[src/rtl/toggle_debounce_pkg.sv]
// Shared types for the push-button conditioning stage: FSM state
// encoding plus a small decode helper used by the top level.
package toggle_debounce_pkg;

  localparam int STATE_W = 2;

  typedef enum logic [STATE_W-1:0] {
    IDLE         = 2'd0,
    PRESS_WAIT   = 2'd1,
    PRESSED      = 2'd2,
    RELEASE_WAIT = 2'd3
  } db_state_t;

  // True while a press or release is still being qualified.
  function automatic logic is_qualifying(input db_state_t s);
    return (s == PRESS_WAIT) || (s == RELEASE_WAIT);
  endfunction

endpackage

[src/rtl/sync_2ff.sv]
// Two-flop synchronizer for asynchronous inputs. Both stages clear to 0
// on the synchronous active-low reset so a fresh run never sees stale data.
module sync_2ff #(
  parameter int W = 1
) (
  input  logic         clk,
  input  logic         reset,
  input  logic [W-1:0] d_i,
  output logic [W-1:0] q_o
);

  logic [W-1:0] s1_q;
  logic [W-1:0] s2_q;

  // Metastability pipeline: first stage samples the raw input, second filters it.
  always_ff @(posedge clk) begin
    if (!reset) begin
      s1_q <= {W{1'b0}};
      s2_q <= {W{1'b0}};
    end else begin
      s1_q <= d_i;
      s2_q <= s1_q;
    end
  end

  assign q_o = s2_q;

endmodule

[src/rtl/toggle_debounce.sv]
// Debounces a raw push-button/strobe and turns each accepted press into a
// single-cycle toggle request, with optional auto-repeat while held. The
// same counter width serves the debounce and repeat counters.
module toggle_debounce
  import toggle_debounce_pkg::*;
#(
  parameter int DEBOUNCE_CYCLES = 4,
  parameter int REPEAT_CYCLES   = 0,
  parameter int CNT_W           = 16
) (
  input  logic clk,
  input  logic reset,
  input  logic btn_in,
  input  logic enable,
  output logic t_pulse,
  output logic btn_level,
  output logic busy
);

  // A zero debounce length would accept a press on its very first sample.
  generate
    if (DEBOUNCE_CYCLES < 1 || DEBOUNCE_CYCLES > (2**CNT_W) - 1) begin : g_bad_debounce
      $error("toggle_debounce: DEBOUNCE_CYCLES out of range 1..2**CNT_W-1");
    end
    if (REPEAT_CYCLES < 0 || REPEAT_CYCLES > (2**CNT_W) - 1) begin : g_bad_repeat
      $error("toggle_debounce: REPEAT_CYCLES out of range 0..2**CNT_W-1");
    end
  endgenerate

  localparam logic [CNT_W-1:0] CNT_ZERO  = {CNT_W{1'b0}};
  localparam logic [CNT_W-1:0] CNT_ONE   = {{(CNT_W-1){1'b0}}, 1'b1};
  localparam logic [CNT_W-1:0] DB_LIMIT  = CNT_W'(DEBOUNCE_CYCLES);
  // Only meaningful when auto-repeat is enabled.
  localparam logic [CNT_W-1:0] RPT_LAST  = CNT_W'(REPEAT_CYCLES - 1);
  localparam logic             REPEAT_EN = (REPEAT_CYCLES > 0) ? 1'b1 : 1'b0;

  logic             sync_s;
  db_state_t        state_q, state_d;
  logic [CNT_W-1:0] cnt_q, cnt_d;
  logic [CNT_W-1:0] rpt_q, rpt_d;
  logic             t_pulse_q, t_pulse_d;
  logic             level_q, level_d;
  logic             busy_q, busy_d;

  sync_2ff #(.W(1)) u_sync (
    .clk   (clk),
    .reset (reset),
    .d_i   (btn_in),
    .q_o   (sync_s)
  );

  // Next-state, counter and output decode for the debounce FSM.
  always_comb begin
    state_d   = state_q;
    cnt_d     = cnt_q;
    rpt_d     = rpt_q;
    t_pulse_d = 1'b0;
    level_d   = level_q;

    case (state_q)
      IDLE: begin
        if (sync_s) begin
          state_d = PRESS_WAIT;
          cnt_d   = CNT_ONE;
        end else begin
          state_d = IDLE;
        end
      end

      PRESS_WAIT: begin
        if (!sync_s) begin
          state_d = IDLE;
        end else if (cnt_q == DB_LIMIT) begin
          state_d   = PRESSED;
          rpt_d     = CNT_ZERO;
          t_pulse_d = enable;
          level_d   = 1'b1;
        end else begin
          cnt_d = cnt_q + CNT_ONE;
        end
      end

      PRESSED: begin
        if (!sync_s) begin
          state_d = RELEASE_WAIT;
          cnt_d   = CNT_ONE;
        end else if (REPEAT_EN) begin
          if (rpt_q == RPT_LAST) begin
            t_pulse_d = enable;
            rpt_d     = CNT_ZERO;
          end else begin
            rpt_d = rpt_q + CNT_ONE;
          end
        end else begin
          rpt_d = rpt_q;
        end
      end

      RELEASE_WAIT: begin
        // A return to high here is release bounce, not a new press.
        if (sync_s) begin
          state_d = PRESSED;
          rpt_d   = CNT_ZERO;
        end else if (cnt_q == DB_LIMIT) begin
          state_d = IDLE;
          level_d = 1'b0;
        end else begin
          cnt_d = cnt_q + CNT_ONE;
        end
      end

      default: begin
        state_d = IDLE;
        cnt_d   = CNT_ZERO;
        rpt_d   = CNT_ZERO;
        level_d = 1'b0;
      end
    endcase

    busy_d = is_qualifying(state_d);
  end

  // State and registered-output update with synchronous active-low reset.
  always_ff @(posedge clk) begin
    if (!reset) begin
      state_q   <= IDLE;
      cnt_q     <= CNT_ZERO;
      rpt_q     <= CNT_ZERO;
      t_pulse_q <= 1'b0;
      level_q   <= 1'b0;
      busy_q    <= 1'b0;
    end else begin
      state_q   <= state_d;
      cnt_q     <= cnt_d;
      rpt_q     <= rpt_d;
      t_pulse_q <= t_pulse_d;
      level_q   <= level_d;
      busy_q    <= busy_d;
    end
  end

  assign t_pulse   = t_pulse_q;
  assign btn_level = level_q;
  assign busy      = busy_q;

endmodule

[config.mk]
export PLATFORM = asap7
export DESIGN_NAME = toggle_debounce
export DESIGN_NICKNAME = d
export VERILOG_FILES = /design/src/rtl/toggle_debounce_pkg.sv /design/src/rtl/sync_2ff.sv /design/src/rtl/toggle_debounce.sv
export SDC_FILE = /design/constraint.sdc
export NUM_CORES = 1
export LEC_CHECK = 0
export BUFFER_PORTS_ARGS = -buffer_cell BUFx3_ASAP7_75t_R
export CAP_MARGIN = 20
export CELL_PAD_IN_SITES_DETAIL_PLACEMENT = 0
export CELL_PAD_IN_SITES_GLOBAL_PLACEMENT = 1
export CORE_MARGIN = 1
export CORE_UTILIZATION = 43
export CORNER = BC
export CTS_CLUSTER_DIAMETER = 30
export DETAILED_ROUTE_END_ITERATION = 10
export PLACE_DENSITY = 0.76
export SYNTH_ARGS = -nofsm -noshare
export SYNTH_HDL_FRONTEND = slang
export SYNTH_SLANG_ARGS = --single-unit
[constraint.sdc]
# times in ps, capacitances in fF
create_clock -name clk -period 180 [get_ports clk]
set_input_delay 36 -clock clk [delete_from_list [all_inputs] [get_ports clk]]
set_output_delay 36 -clock clk [all_outputs]
set_load 2 [all_outputs]
==> impl_results.md, run 1 <==
- Crit path required time: 211 ps
- Pwr Density: 15,300 mW/mm²
- First-pass detailed-route iteration total: 2
- Clock Latency Late Sink: 36 ps
- CTS tree: built
- Reg clk slew, reported paths: 29 ps
- Most used cell along the critical path: OR5x1
- Vias in the first global route: 1,024
- Post-CTS Hold Buffers: 0
- Slew HR: 0.863
- Die width: 7.89 µm
- Violated checks: setup timing
- Via density: 5.64
- Largest net degree at the start of global routing: 15
- Delay-heaviest family, CP: simple AND/OR/NAND/NOR gates
- Max Cap Viol: 0
- Core Area: 33.1 µm²
- Final Setup Violations: 2
- R2R Setup Slk: -9 ps
- DRT antenna net count: 0
- Via count: 1,066
- Clk buf depth: 2
- WL per Instance: 1.35 µm
- CP Buf/Inv Count: 0
- Worst R2R End: cnt_q[15]
- RR Startpoint: cnt_q[7]
- # H-tree levels: 1
- Hold Crit Class: input pin to flop
- Cells on worst reg2reg path: 5
- Die area: 62.3 µm²
- Share of cells above drive strength 1: 0.483
- Initial core utilization: 0.452
- Residual DRC: 0
- Sink of the worst hold path: u_sync.s1_q
- Total gr overflow: 0
- Commonest non-fill, non-tap cell in the layout: BUFx3
- P&R area growth vs syn: 32.0%
- Synth Instances: 109
- Least-Margin Pin Slew: 43.7 ps
- RePlAce Congestion: 0.466
- Shortest period the worst path allows: 189 ps
- Clock Sinks: 22
- Die height: 7.89 µm
- Tcrit/Tclk final: 1.05
- Synth Register Bits: 22
- Setup TNS: -15.1 ps
- Status: finished with violations
- RSZ-0062 raised after global routing: true
- Worst Skew: 3.19 ps
- Final hold violations: 0
- Achievable frequency: 5.30 GHz
- Detailed placement HPWL: 189 µm
- FP Rows: 21
- Detailed Route WL: 255 µm
- Most frequent cells in the layout: BUFx3 (36), DFFHQNx1 (19), INVx1 (9), NAND2x1 (9)
- Slowest-stage cell, CP: DFFHQNx2
- Clock root cell: BUFx2
- CP Capture Type: flop
- Startpoint class of the critical path: flop
- Starting DRC count in detailed routing: 46
- Register area share after synthesis: 0.430
- Syn Area/Cell: 0.137 µm²
- Mapped Area: 14.9 µm²
- Total global-route track usage: 0.0548
- Hold Path Cell Cnt: 2
- LEAKAGE: 14.9 nW
- Critical path cell sequence: OR4x1, OR5x1, OR5x1, XOR2x2, AND2x4
- Io pins: 7
- Wl on M2: 105 µm
- Slew Viols, Final: 0
- Pwr Total: 302 µW
- M3 WL: 127 µm
- Diodes inserted: 0
- M4 wire len: 13 µm
- Data arrival, critical path: 220 ps
- Setup ws final: -8.53 ps
- CP Class: flop to flop
- First-pass GRT wire length: 427 µm
- Buffers added on ports: 6
- Final hold slack: 7.87 ps
- Worst hold path startpoint: btn_in
- Synth cell types: 24
- Num CTS Buffers: 3
- Critical Path Max Stage Delay: 48 ps
- Max rail drop VDD: 8.81 mV
- Synth Warn #: 1
- Mapped Nets: 113
- Crit-path max FO: 3
- Final nets: 152
## cell usage after synthesis
| master | n | area [µm²] |
|---|---|---|
| AND2x2 | 8 | 0.700 |
| OR2x2 | 4 | 0.350 |
| XNOR2x2 | 1 | 0.160 |
| OR4x1 | 5 | 0.510 |
| AND5x1 | 3 | 0.350 |
| DFFHQNx1 | 22 | 6.42 |
| OA211x2 | 5 | 0.583 |
| INVx1 | 9 | 0.394 |
| AND3x2 | 2 | 0.204 |
| AO21x1 | 1 | 0.0875 |
| NAND2x1 | 9 | 0.787 |
| OR3x1 | 7 | 0.612 |
| AOI21x1 | 4 | 0.467 |
| OAI21x1 | 5 | 0.583 |
| BUFx2 | 2 | 0.146 |
| OA21x2 | 1 | 0.102 |
| NOR2x1 | 1 | 0.0875 |
| XOR2x2 | 3 | 0.481 |
| OR5x1 | 5 | 0.583 |
| AND3x1 | 8 | 0.700 |
| AND2x4 | 1 | 0.146 |
| AO31x2 | 1 | 0.233 |
| BUFx6f | 1 | 0.146 |
| AND4x1 | 1 | 0.102 |
## sequential cells by signal (all words and copies together), names as in the netlist
register     count
btn_level        1
u_sync.s1_q      1
cnt_q           16
t_pulse          1
state_q          2
u_sync.q_o       1
## worst max-delay path by stage
stage | cells past startpoint | start | endpoint | slack, ps
final | 5 | cnt_q[7] | cnt_q[15] | -9
after floorplan | 5 | cnt_q[7] | cnt_q[15] | -14
after global routing | 5 | cnt_q[9] | cnt_q[15] | -14
after detailed placement | 5 | cnt_q[7] | cnt_q[15] | -20
after global placement | 5 | cnt_q[7] | cnt_q[15] | -17
after CTS | 5 | cnt_q[9] | cnt_q[15] | -10
## cell type report
| type | instances | area (µm²) |
|---|---|---|
| fillers | 177 | 13.4 |
| multi-input cells | 75 | 8.00 |
| flip-flops and latches | 22 | 6.46 |
| repair buffers | 37 | 3.30 |
| well taps | 42 | 1.22 |
| inverters | 9 | 0.394 |
| clock buffers | 4 | 0.335 |
## logic make-up (layout without fill, tap and decap cells)
group / after synthesis / after routing / share of synthesized area
xor gates and xnor gates: 4 / 4 / 0.0430
DFF: 22 / 22 / 0.430
buffers and inverters: 12 / 50 / 0.0459
AOI/OAI and AO/OA: 17 / 17 / 0.138
and+or+nand+nor: 54 / 54 / 0.344
## power by group
group	internal, mW	switching [mW]
clock	0.0361	0.0581
sequential	0.184	0.00101
combinational	0.0106	0.0113
total	0.231	0.0704
## per-layer routing
metal / track usage / vias to the layer above / part of all wire
M6: 0 / 0 / 0
M3: 0.113 / 32 / 0.50
M5: 0.0180 / 0 / 0.035
M1: - / 466 / -
M7: 0 / - / 0
M4: 0.0153 / 11 / 0.051
M2: 0.120 / 557 / 0.41
## what timing repair did
action,4_1_cts,5_1_grt
cloned,0,0
gates resized for setup,3,0
setup buffers,3,7
pin swaps,6,6
endpoints found under the setup margin,8,9
## through the flow
step	util	worst slack (ps)	cell area [µm²]	cells
after floorplan	-	-13.9	15.0	109
after detailed placement	0.552	-19.7	18.3	175
after global routing	0.596	-14.2	19.7	189
after global placement	0.552	-17.3	18.3	175
final	0.596	-8.53	19.7	189
after CTS	0.578	-10.1	19.1	182
(Power assumes the default switching activity.)
==> run 2, diff against run 1 <==
--- a/config.mk
+++ b/config.mk
@@ -17,4 +17,6 @@
 export PLACE_DENSITY = 0.76
 export SYNTH_ARGS = -nofsm -noshare
 export SYNTH_HDL_FRONTEND = slang
+export SYNTH_HIERARCHICAL = 1
+export SYNTH_MINIMUM_KEEP_SIZE = 0
 export SYNTH_SLANG_ARGS = --single-unit
==> impl_results.md, run 2 <==
- Status: finished clean
- Die height: 7.93 µm (+0.51%)
- M3 WL: 116 µm (-8.7%)
- Cells on worst reg2reg path: 5 (unchanged)
- Hold Path Cell Cnt: 2 (unchanged)
- RSZ-0062 raised after global routing: false
- Die width: 7.93 µm (+0.51%)
- Wl on M2: 100 µm (-4.8%)
- Buffers added on ports: 6 (unchanged)
- Clock Latency Late Sink: 36 ps (about the same)
- Detailed placement HPWL: 188 µm (-0.79%)
- Mapped Nets: 115 (+1.8%)
- Synth Instances: 111 (+1.8%)
- Initial core utilization: 0.453 (+0.00196)
- WL per Instance: 1.42 µm (+5.0%)
- Post-CTS Hold Buffers: 0 (unchanged)
- Crit-path max FO: 17 (+14)
- Slew HR: 0.832 (-0.0317)
- Slew Viols, Final: 0 (unchanged)
- Most used DFF post-synth: DFFHQNx1
- Share of synthesized registers carrying an async set or reset: 0 (unchanged)
- Dominant cells by area after synthesis: DFFHQNx1 (42%), OAI21x1 (7.7%), OA211x2 (5.4%)
- Final hold violations: 0 (unchanged)
- M4 wire len: 21 µm (+62%)
- Worst Skew: 2.91 ps (-0.282 ps)
- Total gr overflow: 0 (unchanged)
- LEAKAGE: 12.7 nW (-15%)
- Max rail drop VDD: 7.24 mV (-18%)
- Least-Margin Pin Slew: 53.8 ps (+10.1 ps)
- Pwr Density: 16,400 mW/mm² (+6.9%)
- Achievable frequency: 5.69 GHz (+7.4%)
- Synth cell types: 24 (unchanged)
- CP Capture Type: flop
- Max Cap Viol: 0 (unchanged)
- Vias in the first global route: 1,038 (+1.4%)
- Most frequent cells in the layout: DFFHQNx1 (22), BUFx3 (22), OAI21x1 (10)
- Setup ws final: 4.38 ps (+12.9 ps)
- Diodes inserted: 0 (unchanged)
- Reg clk slew, reported paths: 28 ps (about the same)
- Shortest period the worst path allows: 176 ps (-12.9 ps)
- Crit path required time: 208 ps (-3 ps)
- Via count: 1,095 (+2.7%)
- Fill cell count: 179 (+1.1%)
- Register bank with the most flops: cnt_q
- Clock Sinks: 22 (unchanged)
- Final Setup Violations: 0 (-2)
- CTS tree: built
- Most frequent cells after synthesis: DFFHQNx1 (22), OAI21x1 (10), AND3x1 (8), OR3x1 (8)
- DRT antenna net count: 0 (unchanged)
- Tcrit/Tclk final: 0.976 (-0.0717)
- Clock root cell: BUFx2
- Post-CTS sizing: 0 (-3)
- Residual DRC: 0 (unchanged)
- RePlAce Congestion: 0.469 (+0.71%)
- Starting DRC count in detailed routing: 35 (-24%)
- Clk buf depth: 2 (unchanged)
- Post-synth top area share: 0.424 (-0.00580)
- Worst setup path start: u_sync/q_o
- Final nets: 136 (-11%)
- Detailed Route WL: 245 µm (-3.9%)
- Max FFs per register: 16 (unchanged)
- P&R area growth vs syn: 20.0%
- Via density: 6.33 (+12%)
- Io pins: 7 (unchanged)
- Share of cells above drive strength 1: 0.359 (-0.124)
- Synth Register Bits: 22 (unchanged)
- Core Area: 33.4 µm² (+0.93%)
- First-pass detailed-route iteration total: 3 (+1)
- Area leader, netlist: DFFHQNx1
- Worst hold path startpoint: btn_in
- CP Class: flop to flop
- RR Startpoint: u_sync/q_o
- R2R Setup Slk: 4 ps (+13 ps)
- Hold Crit Class: input pin to flop
- Synth Warn #: 33 (+32)
- Mapped Area: 15.1 µm² (+1.4%)
- Dpl ws: 6.03 ps (+25.7 ps)
- Total global-route track usage: 0.0549 (+0.0000709)
- Register area share after synthesis: 0.424 (-0.00580)
- Die area: 62.9 µm² (+1.0%)
- Num CTS Buffers: 3 (unchanged)
- Setup TNS: 0 ps (+15.1 ps)
- First-pass GRT wire length: 427 µm (unchanged)
- Syn Area/Cell: 0.136 µm² (-0.46%)
- Top Metal Used: M5
- # H-tree levels: 1 (unchanged)
- Data arrival, critical path: 204 ps (-16 ps)
- Startpoint class of the critical path: flop
- Post-CTS setup buffer count: 0 (-3)
- FP Rows: 21 (unchanged)
- Largest net degree at the start of global routing: 18 (+3)
- Count leader, synth: DFFHQNx1
## run 2: layout make-up
type	instances	area (µm²)	share of cell area
tap	42	1.22	0.0674
sequential	22	6.42	0.353
clock buffer	4	0.335	0.0185
timing repair buffer	23	2.07	0.114
multi-input combinational	73	7.70	0.424
inverter	9	0.423	0.0233
## run 2: routing by layer
metal,global-route usage,vias to the layer above
M6,0,0
M5,0.0236,0
M2,0.120,578
M3,0.110,60
M4,0.0145,8
M7,0,-
M1,-,449
## run 2: final timing paths
path,end
setup reg to reg,cnt_q[12]
setup / recovery,cnt_q[12]
hold / removal,u_sync/s1_q
hold reg to reg,u_sync/q_o
## run 2: cells by family (layout without fill, tap and decap cells)
family          count (synthesis)  after routing  synth area share
buf+inv                        16             36            0.0684
simple gates                   47             47             0.309
flops                          22             22             0.424
compound gates                 25             25             0.188
xor+xnor                        1              1            0.0106
## run 2: critical path, stage by stage, from the launching register on
cell and delay (ps):
DFFHQNx1 38, INVx1 11, XOR2x2 43, OA21x2 39
OAI21x1 15, AOI21x1 11
## run 2: stage by stage
step                      instances  instance area, µm²  power [mW]  hold slack, ps  utilization
after CTS                       173                18.2       0.298            8.70        0.544
after global routing            173                18.2       0.304            7.08        0.544
after global placement          169                17.8       0.210            42.9        0.534
after detailed placement        169                17.8       0.210            43.2        0.534
final                           173                18.2       0.297            8.74        0.544
after floorplan                 111                15.1       0.206            37.1            -
## run 2: report_power, final
part | internal [mW] | total (mW) | switching (mW)
sequential | 0.184 | 0.185 | 0.00119
clock | 0.0361 | 0.0944 | 0.0583
combinational | 0.00736 | 0.0172 | 0.00984
total | 0.228 | 0.297 | 0.0693
==> run 3, diff against run 2 <==
--- a/config.mk
+++ b/config.mk
@@ -9,6 +9,7 @@
 export CAP_MARGIN = 20
 export CELL_PAD_IN_SITES_DETAIL_PLACEMENT = 0
 export CELL_PAD_IN_SITES_GLOBAL_PLACEMENT = 1
+export CORE_ASPECT_RATIO = 1.75
 export CORE_MARGIN = 1
 export CORE_UTILIZATION = 43
 export CORNER = BC
==> impl_results.md, run 3 (synthesis results as in run 2) <==
- Status: finished clean
- Commonest non-fill, non-tap cell in the layout: BUFx3
- Die height: 9.85 µm (+24%)
- Sequential standard cell area: 6.42 µm² (unchanged)
- Setup TNS: 0 ps (unchanged)
- Reg clk slew, reported paths: 28 ps (about the same)
- Comb pwr share: 0.065 (+0.007)
- Crit path required time: 209 ps (about the same)
- Max Cap Viol: 0 (unchanged)
- Post-CTS Hold Buffers: 0 (unchanged)
- Critical Path Max Stage Delay: 52 ps (+9 ps)
- Pwr Density: 15,900 mW/mm² (-2.8%)
- WL per Instance: 1.36 µm (-4.0%)
- Crit-path max FO: 4 (-13)
- Detailed Route WL: 257 µm (+4.9%)
- Via count: 1,095 (unchanged)
- Post-CTS sizing: 0 (unchanged)
- CP Class: flop to flop
- Critical path cell sequence: AND4x1, AND5x1, AND5x1, AND5x1
- Io pins: 7 (unchanged)
- Seq pwr share: 0.623 (about the same)
- Wl on M2: 94 µm (-6.0%)
- Shortest period the worst path allows: 175 ps (-1.10 ps)
- RePlAce Congestion: 0.493 (+5.0%)
- Share of cells above drive strength 1: 0.361 (+0.00212)
- Data arrival, critical path: 204 ps (about the same)
- Max rail drop VDD: 4.03 mV (-44%)
- Fill cell count: 183 (+2.2%)
- Starting DRC count in detailed routing: 34 (-2.9%)
- Setup ws final: 5.48 ps (+1.10 ps)
- Sw frac: 0.229 (-0.00470)
- Final Setup Violations: 0 (unchanged)
- Design area: 18.7 µm² (+2.8%)
- Num CTS Buffers: 3 (unchanged)
- Most used cell along the critical path: AND5x1
- Clock Latency Late Sink: 36 ps (about the same)
- M3 WL: 147 µm (+27%)
- Buffers added on ports: 6 (unchanged)
- Area of the multi-input gates: 7.68 µm² (-0.19%)
- Achievable frequency: 5.73 GHz (+0.63%)
- Core Area: 33.5 µm² (+0.31%)
- LEAKAGE: 12.6 nW (-0.34%)
- P_int: 229 µW (+0.56%)
- First-pass GRT wire length: 448 µm (+4.9%)
- Die area: 63.8 µm² (+1.5%)
- Die width: 6.48 µm (-18%)
- Residual DRC: 0 (unchanged)
- FP Rows: 28 (+33%)
- CP Capture Type: flop
- Vias in the first global route: 1,111 (+7.0%)
- Hold Crit Class: input pin to flop
- Tcrit/Tclk final: 0.970 (-0.00609)
- RSZ-0062 raised after global routing: false
- Slew HR: 0.847 (+0.0151)
- CP Buf/Inv Count: 0 (-1)
- P&R area growth vs syn: 23.4%
- # H-tree levels: 1 (unchanged)
- Final nets: 138 (+1.5%)
- Delay-heaviest family, CP: simple AND/OR/NAND/NOR gates
- Dpl ws: 4.00 ps (-2.03 ps)
- Final hold violations: 0 (unchanged)
- Largest net degree at the start of global routing: 15 (-3)
- Max FFs per register: 16 (unchanged)
- Least-Margin Pin Slew: 49.0 ps (-4.83 ps)
- Clock Sinks: 22 (unchanged)
- Clock root cell: BUFx2
- Initial core utilization: 0.452 (-0.00138)
- Diodes inserted: 0 (unchanged)
- M4 wire len: 8 µm (-62%)
- Slowest-stage cell, CP: DFFHQNx1
- DRT antenna net count: 0 (unchanged)
- Most frequent cells in the layout: BUFx3 (25), DFFHQNx1 (22), OAI21x1 (10)
- First-pass detailed-route iteration total: 2 (-1)
- Register bank with the most flops: cnt_q
- Detailed placement HPWL: 206 µm (+9.9%)
- Switching power: 67.9 µW (-2.1%)
- Total global-route track usage: 0.0533 (-0.00155)
- Area after DPL: 18.3 µm² (+2.9%)
- Total gr overflow: 0 (unchanged)
- Via density: 5.79 (-8.5%)
- Slew Viols, Final: 0 (unchanged)
- Worst Skew: 3.36 ps (+0.447 ps)
- Clk buf depth: 2 (unchanged)
- CTS tree: built
- Startpoint class of the critical path: flop
- Pwr Total: 297 µW (about the same)
- Clock power frac: 0.312 (-0.006)
- Post-CTS setup buffer count: 0 (unchanged)
-- run 3: cell types whose count changed in the layout (fill, tap and decap cells not counted), sizes merged --
cell  previous run  this run
BUF             27        29
-- run 3: routing by layer --
metal  share of wire  vias up  track usage
M1                 -      453            -
M2              0.37      609        0.101
M3              0.57       26        0.122
M4             0.031        7       0.0112
M5             0.023        0       0.0205
M6                 0        0            0
M7                 0        -            0
-- run 3: path summary, 6_finish.rpt --
check / startpoint / slack (ps) / cells after the start / to
max: cnt_q[14] / 5 / 4 / t_pulse
min: btn_in / 10 / 2 / u_sync/s1_q
max reg2reg: cnt_q[14] / 5 / 4 / t_pulse
min reg2reg: u_sync/s1_q / 45 / 2 / u_sync/q_o
-- run 3: power by group through the flow --
stage | Clock (mW) | Combinational (mW) | Sequential [mW]
after CTS | 0.0931 | 0.0195 | 0.185
after global placement | 0 | 0.0191 | 0.192
after global routing | 0.0982 | 0.0204 | 0.185
after detailed placement | 0 | 0.0194 | 0.192
after floorplan | 0 | 0.0138 | 0.192
final | 0.0926 | 0.0193 | 0.185
-- run 3: final cells by class --
| cell class | count | share of cell area |
|---|---|---|
| Timing Repair Buffer | 25 | 0.117 |
| Tap cell | 56 | 0.0874 |
| Clock buffer | 4 | 0.0180 |
| Sequential cell | 22 | 0.343 |
| Inverter | 9 | 0.0226 |
| Multi-Input combinational cell | 73 | 0.411 |
-- run 3: metrics by stage --
step,hold slack (ps),cells,util
2_1_floorplan,37.1,111,-
3_3_place_gp,43.7,185,0.548
3_5_place_dp,43.9,185,0.548
4_1_cts,10.0,189,0.558
5_1_grt,8.69,189,0.558
6_report,10.2,189,0.558
